### config.mk
export PLATFORM = asap7
export DESIGN_NAME = bcd_serializer
export DESIGN_NICKNAME = d
export VERILOG_FILES = /design/src/rtl/bcd_ser_pkg.sv /design/src/rtl/bcd_fifo.sv /design/src/rtl/bcd_serializer.sv
export SDC_FILE = /design/constraint.sdc
export NUM_CORES = 1
export LEC_CHECK = 0
export CAP_MARGIN = 25
export CORE_MARGIN = 3
export CORE_UTILIZATION = 57
export CORNER = WC
export DETAILED_ROUTE_END_ITERATION = 6
export DONT_BUFFER_PORTS = 1
export PLACE_DENSITY = 0.75
export SLEW_MARGIN = 40
export SYNTH_ARGS = -nofsm -noshare
export SYNTH_HDL_FRONTEND = slang
export SYNTH_SLANG_ARGS = --single-unit
### constraint.sdc
# times in ps, capacitances in fF
create_clock -name clock -period 620 [get_ports clock]
set_input_delay 0 -clock clock [delete_from_list [all_inputs] [get_ports clock]]
set_output_delay 0 -clock clock [all_outputs]
set_load 2 [all_outputs]
### src/rtl/bcd_ser_pkg.sv
// rtl/bcd_ser_pkg.sv - shared types and constants for the BCD serializer
package bcd_ser_pkg;

    typedef enum logic [1:0] {
        IDLE  = 2'd0,
        SHIFT = 2'd1,
        GAPW  = 2'd2
    } ser_state_t;

    localparam logic [3:0] BCD_MAX = 4'd9;
    localparam logic [7:0] ERR_MAX = 8'hFF;

    // A code is a legal BCD digit when it does not exceed nine.
    function automatic logic is_bcd(input logic [3:0] code);
        return code <= BCD_MAX;
    endfunction

endpackage

### src/rtl/bcd_fifo.sv
// rtl/bcd_fifo.sv - show-ahead digit FIFO, 4 bits wide
module bcd_fifo #(
    parameter int DEPTH = 4
) (
    input  logic       clock,
    input  logic       reset,
    input  logic       push,
    input  logic       pop,
    input  logic [3:0] din,
    output logic [3:0] dout,
    output logic       full,
    output logic       empty
);

    localparam int AW = (DEPTH > 1) ? $clog2(DEPTH) : 1;
    localparam logic [AW:0]   CNT_FULL = (AW + 1)'(DEPTH);
    localparam logic [AW:0]   CNT_ONE  = (AW + 1)'(1);
    localparam logic [AW-1:0] PTR_ONE  = AW'(1);

    logic [3:0]    mem [DEPTH];
    logic [AW-1:0] wptr;
    logic [AW-1:0] rptr;
    logic [AW:0]   count;
    logic          do_push;
    logic          do_pop;

    // Writes are refused when full and reads when empty, so the pointers never overrun.
    assign do_push = push && !full;
    assign do_pop  = pop && !empty;

    assign full  = (count == CNT_FULL);
    assign empty = (count == '0);
    assign dout  = mem[rptr];

    // Pointer and occupancy bookkeeping; power-of-two depth lets the pointers wrap naturally.
    always_ff @(posedge clock) begin
        if (!reset) begin
            wptr  <= '0;
            rptr  <= '0;
            count <= '0;
        end else begin
            if (do_push) begin
                wptr <= wptr + PTR_ONE;
            end
            if (do_pop) begin
                rptr <= rptr + PTR_ONE;
            end
            case ({do_push, do_pop})
                2'b10:   count <= count + CNT_ONE;
                2'b01:   count <= count - CNT_ONE;
                default: count <= count;
            endcase
        end
    end

    // Storage array; contents are don't-care until written, so it carries no reset.
    always_ff @(posedge clock) begin
        if (do_push) begin
            mem[wptr] <= din;
        end
    end

endmodule

### src/rtl/bcd_serializer.sv
// rtl/bcd_serializer.sv - buffers BCD digits and shifts them out MSB-first on linea
module bcd_serializer
    import bcd_ser_pkg::*;
#(
    parameter int DEPTH        = 4,
    parameter int GAP          = 0,
    parameter bit DROP_INVALID = 1'b1
) (
    input  logic       clock,
    input  logic       reset,
    input  logic       in_valid,
    output logic       in_ready,
    input  logic [3:0] in_data,
    output logic       linea,
    output logic       linea_valid,
    output logic       digit_start,
    output logic       busy,
    output logic [7:0] err_cnt
);

    localparam logic [2:0] GAP_CYC = 3'(GAP);

    ser_state_t state;
    ser_state_t next_state;

    logic [3:0] head;
    logic       full;
    logic       empty;
    logic       push;
    logic       pop;
    logic       load;
    logic       head_ok;
    logic       head_loadable;
    logic       head_dropped;

    logic [3:0] shreg;
    logic [1:0] bitcnt;
    logic [2:0] gapcnt;

    // Accept only when there is room; a pop in the same cycle does not open a slot early.
    assign in_ready = !full;
    assign push     = in_valid && in_ready;

    bcd_fifo #(
        .DEPTH (DEPTH)
    ) u_fifo (
        .clock (clock),
        .reset (reset),
        .push  (push),
        .pop   (pop),
        .din   (in_data),
        .dout  (head),
        .full  (full),
        .empty (empty)
    );

    // A head code is shifted unless it is out of range and dropping is enabled.
    assign head_ok       = is_bcd(head);
    assign head_loadable = !empty && (head_ok || !DROP_INVALID);
    assign head_dropped  = !empty && !head_ok && DROP_INVALID;

    // State register; reset abandons any digit in flight.
    always_ff @(posedge clock) begin
        if (!reset) begin
            state <= IDLE;
        end else begin
            state <= next_state;
        end
    end

    // Next-state and FIFO pop decision.
    always_comb begin
        next_state = state;
        pop        = 1'b0;
        load       = 1'b0;
        case (state)
            IDLE: begin
                if (head_loadable) begin
                    pop        = 1'b1;
                    load       = 1'b1;
                    next_state = SHIFT;
                end else if (head_dropped) begin
                    pop = 1'b1;
                end
            end
            SHIFT: begin
                if (bitcnt == 2'd0) begin
                    if (GAP != 0) begin
                        next_state = GAPW;
                    end else if (head_loadable) begin
                        pop  = 1'b1;
                        load = 1'b1;
                    end else begin
                        next_state = IDLE;
                    end
                end
            end
            GAPW: begin
                if (gapcnt <= 3'd1) begin
                    next_state = IDLE;
                end
            end
            default: next_state = IDLE;
        endcase
    end

    // Shift register and bit counter: load on pop, otherwise shift left while shifting.
    always_ff @(posedge clock) begin
        if (!reset) begin
            shreg  <= '0;
            bitcnt <= '0;
        end else if (load) begin
            shreg  <= head;
            bitcnt <= 2'd3;
        end else if (state == SHIFT) begin
            shreg  <= {shreg[2:0], 1'b0};
            bitcnt <= bitcnt - 2'd1;
        end
    end

    // Gap counter: armed on the last bit of a digit, counts down while waiting.
    always_ff @(posedge clock) begin
        if (!reset) begin
            gapcnt <= '0;
        end else if (state == SHIFT && bitcnt == 2'd0 && GAP != 0) begin
            gapcnt <= GAP_CYC;
        end else if (state == GAPW) begin
            gapcnt <= gapcnt - 3'd1;
        end
    end

    // Out-of-range code counter, counted on every pop of such a code and saturating.
    always_ff @(posedge clock) begin
        if (!reset) begin
            err_cnt <= '0;
        end else if (pop && !head_ok && err_cnt != ERR_MAX) begin
            err_cnt <= err_cnt + 8'd1;
        end
    end

    // Serial line outputs, driven only while a payload bit is present.
    always_comb begin
        linea       = 1'b0;
        linea_valid = 1'b0;
        digit_start = 1'b0;
        if (state == SHIFT) begin
            linea       = shreg[3];
            linea_valid = 1'b1;
            digit_start = (bitcnt == 2'd3);
        end
    end

    assign busy = !empty || (state != IDLE);

endmodule

# --- Word-level counts from Yosys, hierarchy flattened ---
# Memories as Yosys holds them, arrays and structs flattened. A register that Yosys moved wholly into a read port is not among the register bits.
# Cells that the tools add are included.
totals:
  ff_bits: 26
  latch_bits: 0
  ram_bits: 16
  rom_bits: 0
  in_bits: 7
  elab_cells: 70
  mem_count: 1
mem_list:
  columns: ["memory", "depth", "word_bits", "rd", "rd_ports_with_merged_regs", "write_ports", "line", "source"]
  rows:
  - ["u_fifo.mem", 4, 4, 1, 1, 1, "bcd_fifo.sv:20", "logic [3:0] mem [DEPTH];"]
classes:
  addsub: 7
  multipliers: 0
  n_div: 0
  order_cmp: 2
  eq_ne: 11
  shifts: 0
  mux: 23
  bitwise_logic: 0
  reduce_logical: 18
ops:
  columns: ["op", "n"]
  rows:
  - ["2-bit 2-to-1 mux", 8]
  - ["1-bit 2-to-1 mux", 9]
  - ["8-bit by 1-bit adder with 8-bit output, second input constant", 1]
  - ["4-bit 2-to-1 mux", 2]
  - ["2-bit != test, second input constant", 4]
  - ["8-bit != test, second input constant", 1]
  - ["1-bit logical AND", 7]
  - ["2-bit equality test, second input constant", 3]
  - ["2-bit one-hot mux with 3 select lines", 1]
  - ["3-bit one-hot mux with 2 select lines", 1]
  - ["2-bit nonzero test", 3]
  - ["3-bit by 1-bit subtractor with 3-bit output, second input constant", 2]
  - ["2-bit by 1-bit adder with 2-bit output, second input constant", 2]
  - ["2-bit by 1-bit equality test with 1-bit output, second input constant", 2]
  - ["4-bit <= comparator, second input constant", 1]
  - ["2-bit zero test", 2]
  - ["1-bit one-hot mux with 2 select lines", 2]
  - ["4-bit AND reduction", 1]
  - ["3-bit by 1-bit adder with 3-bit output, second input constant", 1]
  - ["3-bit equality test, second input constant", 1]
  - ["3-bit by 1-bit <= comparator with 1-bit output, second input constant", 1]
  - ["1-bit zero test", 3]
  - ["3-bit zero test", 1]
  - ["2-bit by 1-bit subtractor with 2-bit output, second input constant", 1]
  - ["1-bit logical OR", 1]

# --- Logic depth before layout (Yosys ltp) ---
# Gate-level depths: netlist of the first run.
depth:
  ltp_word: 9
  mapped_depth: 8
  ltp_nobuf: 6

# --- By module ---
# A second synthesis of the first run with hierarchy kept.
unflattened:
  hier_cells: 242
  hier_area_um2: 29.918
by_module_without_submodules:
  columns: ["mod", "n_inst", "cells_per_inst", "area_per_inst_um2", "seq_area_each_um2"]
  rows:
  - ["bcd_fifo", 1, 140, 17.569, 7.290]
  - ["bcd_serializer", 1, 102, 12.349, 4.374]

# --- Least setup slack after synthesis of the first run ---
# Ideal clock, no wire load.
synth_path:
  kind: "reg2reg"
  start: "register (tool-made name)"
  end: "register err_cnt[5]"
  setup_ps: 27.3
  arrival_ps: 417.4
  required_time_ps: 592.7
  path_slack_ps: 175.3
  stages_incl_launch_ff: 9
  n_path_buf: 2
  synth_period_minus_slack_ps: 444.7
  cell_sequence: "DFFHQNx1 > BUFx6f > AND2x2 > AO211x2 > AND2x4 > OR5x1 > NAND2x1 > OA211x2 > BUFx3"
synth_rtl:
  columns: ["item", "line", "source"]
  rows:
  - ["to (signal assigned)", "bcd_serializer.sv:137", "err_cnt <= err_cnt + 8'd1;"]
  - ["to (decl)", "bcd_serializer.sv:18", "output logic [7:0] err_cnt"]

==> reports/metrics.yaml, run 1 <==
status:
  status: "complete, no violations"
route:
  antenna_left: 0
  drc: 0
  viasPerCell: 6.85
  dr.pass1.iters: 4
  wl_per_cell_um: 1.73
  routed_wl_um: 563
  vias: 2226
  drt_iter0_markers: 50
logic_synthesis:
  syn_avg_cell_area_um2: 0.129
  synth_seq_cells: 40
  ys_async_sr_fraction_pct: 0
  syn_area_um2: 32.5
  ys_warn_count: 1
  synth_nets: 258
  yosysUniqueCellTypes: 33
  dominantRegCellSynth: "DFFHQNx1"
  ys_seq_area_share_pct: 35.9
  synthCells: 251
timing:
  hold_viol: 0
  rsz0062_at_grt: "no"
  fin_skew_ps: 8.21
  relSlewSlack_pct: 51.6
  tns_ps: 0
  drv_slew: 0
  worst_pin_slew_ps: 155
  fin_crit_sh_pct: 86.4
  max_freq_ghz: 1.87
  finalSetupViolations: 0
  period_needed_ps: 536
power_and_ir_drop:
  ir_worst_vdd_mv: 2.44
  combPwrFrac_pct: 52.0
  clkPwrFrac_pct: 12.7
  swShare_pct: 38.3
  power_switching_w: 0.000137
  p_leak_nw: 400
  p_per_area_mw_per_mm2: 9990
  internal-power_w: 0.000221
  power_w: 0.000359
  p_seq_share_pct: 35.3
run:
  drv_cap: 0
placed_design:
  globalplace.congestion: 0.523
  io_buffers: 0
  place_area_um2: 32.8
  dpl.hpwl_um: 426
die:
  die_w_um: 13.5
  die_area_um2: 184
  start_util_pct: 59.3
  io_pins: 20
  die_h_um: 13.5
  core_um2: 54.7
  rows: 27
critical_path:
  critPathKind: "reg2reg"
  critical-path-top-delay-family: "simple AND/OR/NAND/NOR gates"
  crit_slowest_cell: "DFFHQNx1"
  cp_num_buf_inv: 2
  cp_max_fo: 11
  crit_chain: "INVx2 > AOI211x1 > OR4x1 > AND3x1 > NAND3x1 > AND3x1 > BUFx2"
  timing.critical_path.mode_cell: "AND3x1"
  cp-end-kind: "flip-flop"
  cp-start-kind: "flip-flop"
  crit_arrival_ps: 597
  max_stage_delay_ps: 147
  worstPathRequired_ps: 681
final_layout:
  drive_gt1_share_pct: 34.3
  area_delta_synth_final_pct: 10.5
  stdcell_area_um2: 35.9
  nNetsFinal: 277
  antenna_cells: 0
global_routing:
  overflow: 0
  first_global_vias: 1997
  grt_pass1_wl_um: 943
  grt_max_degree: 24
  grt.total_usage_pct: 3.87
clock_network:
  cts_sinks: 40
  htreeDepth: 2
  clkTransAtPathRegs_ps: 61
  cts_tree: "done"
  clk_path_buf_depth: 2
  clk_latency_ps: 81
  clock-root-buffer: "BUFx2"
  cts_setup_buffers: 0
  cts_buffers: 5
hold_path:
  min_path_type: "in2reg"
-- final cells by class --
type / instances / area, um^2
multi-input cells: 167 / 18.2
well taps: 54 / 1.57
clock inverters: 1 / 0.0729
clock buffers: 7 / 1.01
flip-flops and latches: 40 / 11.7
inverters: 28 / 1.28
repair buffers: 28 / 2.04
fillers: 300 / 18.8
-- placed cells by master (no fill, tap or decap), types with 6 or more instances in the layout --
cell type / Yosys / routed
AND3x1: 12 / 12
INVx1: 25 / 25
OR3x1: 12 / 12
AO211x2: 7 / 7
AOI21x1: 6 / 6
AND2x2: 11 / 11
NOR2x1: 18 / 18
AOI211x1: 7 / 7
DFFHQNx1: 40 / 40
OA211x2: 8 / 8
NAND2x1: 12 / 12
AO21x1: 27 / 27
BUFx2: 12 / 33
OA21x2: 10 / 10
-- sequential cells by signal (all words and copies together), names as in the netlist, named ones only --
name / cells
u_fifo.mem: 16
err_cnt: 8
shreg: 4
u_fifo.count: 3
bitcnt: 2
u_fifo.rptr: 2
u_fifo.wptr: 2
state: 1
-- cells by family after synthesis --
group	count (synthesis)	share of synthesized area, %
compound gates	76	28.6
buf+inv	44	7.90
simple gates	87	25.6
flops	40	35.9
xor+xnor	4	1.98
-- synth_stat cells, types with 3 or more instances --
cell	count	area (um^2)
AOI211x1	7	1.22
AND2x4	5	0.729
NOR2x1	18	1.57
BUFx2	12	0.875
INVx1	25	1.09
OR4x1	4	0.408
OAI21x1	5	0.583
OA21x2	10	1.02
DFFHQNx1	40	11.7
NAND2x1	12	1.05
OR2x2	4	0.350
AOI21x1	6	0.700
AO32x1	3	0.350
OA211x2	8	0.933
AND2x2	11	0.962
AO21x1	27	2.36
OR3x1	12	1.05
BUFx3	3	0.262
XNOR2x2	3	0.481
AND3x1	12	1.05
AO211x2	7	1.63
-- worst paths after layout --
kind / to / slack, ps / depth (start not counted) / from
hold / removal: u_fifo.count[1]$_SDFFE_PN0P_ / 8 / 5 / in_valid
hold reg to reg: err_cnt[7]$_SDFFE_PN0P_ / 84 / 1 / err_cnt[7]$_SDFFE_PN0P_
setup reg to reg: err_cnt[3]$_SDFFE_PN0P_ / 84 / 7 / flip-flop
setup / recovery: err_cnt[3]$_SDFFE_PN0P_ / 84 / 7 / flip-flop
-- worst register-to-register path, stage by stage, from the launching register on --
cell and delay [ps]:
DFFHQNx1 147, INVx2 72, AOI211x1 55, OR4x1 88, AND3x1 54, NAND3x1 32
AND3x1 41, BUFx2 27
-- metrics by stage --
stage | setup WS, ps | hold WS (ps) | utilization, % | instances
finish | 84.3 | 8.13 | 65.6 | 325
global route | 58.0 | 4.20 | 65.6 | 325
detailed placement | 117 | 6.50 | 59.9 | 289
CTS | 86.7 | 0.590 | 65.3 | 323
global placement | 125 | 6.21 | 59.9 | 289
floorplan | 175 | 9.22 | - | 251
-- power by group through the flow --
stage,registers [W],clock network (W),logic (W)
floorplan,0.000121,0,0.000175
global placement,0.000129,0,0.000177
detailed placement,0.000129,0,0.000178
CTS,0.000126,0.0000459,0.000186
global route,0.000129,0.0000480,0.000197
finish,0.000127,0.0000454,0.000187
-- timing repair --
action                     4_1_cts  5_1_grt
setup endpoints to repair        0        0
hold buffers                    26        2
resized for setup                0        0
hold endpoints to repair        40        4
-- per-layer routing --
| layer | global-route usage (%) | wire, um | up-vias |
|---|---|---|---|
| M4 | 1.84 | 56 | 20 |
| M7 | 0 | 0 | - |
| M5 | 1.02 | 20 | 0 |
| M3 | 7.36 | 260 | 103 |
| M1 | - | - | 905 |
| M2 | 8.55 | 226 | 1198 |
| M6 | 0 | 0 | 0 |
Power figures use the tool's default switching activity.
==> inputs of run 2 (changes only) <==
--- a/config.mk
+++ b/config.mk
@@ -11,7 +11,7 @@
 export CORNER = WC
 export DETAILED_ROUTE_END_ITERATION = 6
 export DONT_BUFFER_PORTS = 1
-export PLACE_DENSITY = 0.75
+export PLACE_DENSITY = 0.76
 export SLEW_MARGIN = 40
 export SYNTH_ARGS = -nofsm -noshare
 export SYNTH_HDL_FRONTEND = slang
==> run 2 against run 1 <==
- global-route usage is essentially flat
- register-to-register slack better by 22 ps
- final cell count shrank 0.31%
- sequential cell count stayed put
- critical endpoint is now err_cnt[7]$_SDFFE_PN0P_
- highest routed layer unchanged
==> reports/metrics.yaml, run 2 (same netlist as run 1, synthesis figures left out) <==
critical_path:
  r2r_cells: 6  # -1
  cp_num_buf_inv: 1  # -1
  cp.depth: 6  # -1
  critPathKind: "reg2reg"
  crit_chain: "INVx2 > AO211x2 > AND2x4 > OR5x1 > OR3x1 > AOI21x1"
  cp-end-kind: "flip-flop"
  crit_slowest_cell: "DFFHQNx1"
  critical-path-top-delay-family: "simple AND/OR/NAND/NOR gates"
  max_stage_delay_ps: 151  # +4 ps
  crit_arrival_ps: 572  # -25 ps
  cp-start-kind: "flip-flop"
  cp_max_fo: 11  # unchanged
  worstPathRequired_ps: 678  # -3 ps
timing:
  period_needed_ps: 514  # -21.9 ps
  max_freq_ghz: 1.95  # +4.3%
  finalSetupViolations: 0  # unchanged
  hold_viol: 0  # unchanged
  rsz0062_at_grt: "no"
  holdWs_ps: 3.95  # -4.18 ps
  relSlewSlack_pct: 52.4  # +0.84 points
  tns_ps: 0  # unchanged
  fin_skew_ps: 8.11  # -0.0960 ps
  fin_crit_sh_pct: 82.9  # -3.5 points
  worst_pin_slew_ps: 152  # -2.69 ps
  drv_slew: 0  # unchanged
die:
  rows: 27  # unchanged
  die_area_um2: 184  # unchanged
  start_util_pct: 59.3  # unchanged
  io_pins: 20  # unchanged
  core_um2: 54.7  # unchanged
  die_w_um: 13.5  # unchanged
  die_h_um: 13.5  # unchanged
final_layout:
  drive_gt1_share_pct: 34.1  # -0.24 points
  reg_top3: "u_fifo.mem x16, err_cnt x8, shreg x4"
  layout_commonest_cell: "DFFHQNx1"
  largest_reg_flops: 16  # unchanged
  nNetsFinal: 276  # -0.36%
  final_cell_mix: "DFFHQNx1, BUFx2, AO21x1, INVx1, NOR2x1"
  area_delta_synth_final_pct: 11.1
  regMostFlops: "u_fifo.mem"
  antenna_cells: 0  # unchanged
global_routing:
  first_global_vias: 2048  # +2.6%
  grt.total_usage_pct: 3.88  # +0.015 points
  overflow: 0  # unchanged
  grt_max_degree: 24  # unchanged
  grt_pass1_wl_um: 940  # -0.32%
route:
  vias: 2194  # -1.4%
  wl_per_cell_um: 1.80  # +3.7%
  routed_wl_um: 582  # +3.4%
  viasPerCell: 6.77  # -1.1%
  dr.pass1.iters: 4  # unchanged
  drt_iter0_markers: 74  # +48%
  drc: 0  # unchanged
  antenna_left: 0  # unchanged
clock_network:
  clk_path_buf_depth: 2  # unchanged
  cts_sinks: 40  # unchanged
  cts_buffers: 5  # unchanged
  post_cts_resized: 0  # unchanged
  cts_hold_buf: 26  # unchanged
  clk_latency_ps: 82  # about the same
  clkTransAtPathRegs_ps: 62  # about the same
  clock-root-buffer: "BUFx2"
  htreeDepth: 2  # unchanged
  cts_setup_buffers: 0  # unchanged
  cts_tree: "done"
hold_path:
  min_path_type: "in2reg"
  holdPathStages: 3  # -2
power_and_ir_drop:
  p_leak_nw: 404  # +1.1%
  p_per_area_mw_per_mm2: 10200  # +2.5%
  ir_worst_vdd_mv: 2.69  # +10%
  power_w: 0.000369  # +3.0%
placed_design:
  globalplace.congestion: 0.534  # +2.1%
  dpl.hpwl_um: 424  # -0.38%
  io_buffers: 0  # unchanged
run:
  drv_cap: 0  # unchanged
status:
  status: "complete, no violations"
[run 2: worst paths after layout]
path / start / to / slack, ps
worst max register to register: flip-flop / err_cnt[7]$_SDFFE_PN0P_ / 106
worst min register to register: u_fifo.mem[3][3]$_DFFE_PP_ / u_fifo.mem[3][3]$_DFFE_PP_ / 80
worst min-delay path: reset / err_cnt[3]$_SDFFE_PN0P_ / 4
worst max-delay path: flip-flop / err_cnt[7]$_SDFFE_PN0P_ / 106
[run 2: power breakdown]
group / internal [W] / switching, W / total, W
Sequential: 0.000101 / 0.0000254 / 0.000126
Combinational: 0.0000959 / 0.0000918 / 0.000188
Clock: 0.0000340 / 0.0000210 / 0.0000551
[run 2: metal layers]
layer	global-route usage (%)	wire (um)	vias up
M2	8.72	242	1167
M1	-	-	903
M6	0	0	0
M3	7.55	271	107
M7	0	0	-
M5	0.866	11	0
M4	1.62	56	17
[run 2: stage by stage]
step,util (%),std cells,cell area (um^2),setup WS (ps)
6_report,65.9,324,36.1,106
3_5_place_dp,59.9,289,32.8,118
5_1_grt,65.9,324,36.1,83.3
2_1_floorplan,-,251,32.5,175
4_1_cts,65.8,323,36.0,104
3_3_place_gp,59.9,289,32.8,125
[run 2: final cells by class]
type                            instances  area (um^2)
Timing Repair Buffer                   27         1.97
Inverter                               28         1.28
Fill cell                             262         18.6
Clock buffer                            8         1.36
Tap cell                               54         1.57
Multi-Input combinational cell        167         18.2
Sequential cell                        40         11.7
[run 2: tightest hold or removal path, cell delays in order]
cell and delay (ps):
BUFx2 23, BUFx2 55, AND3x1 36
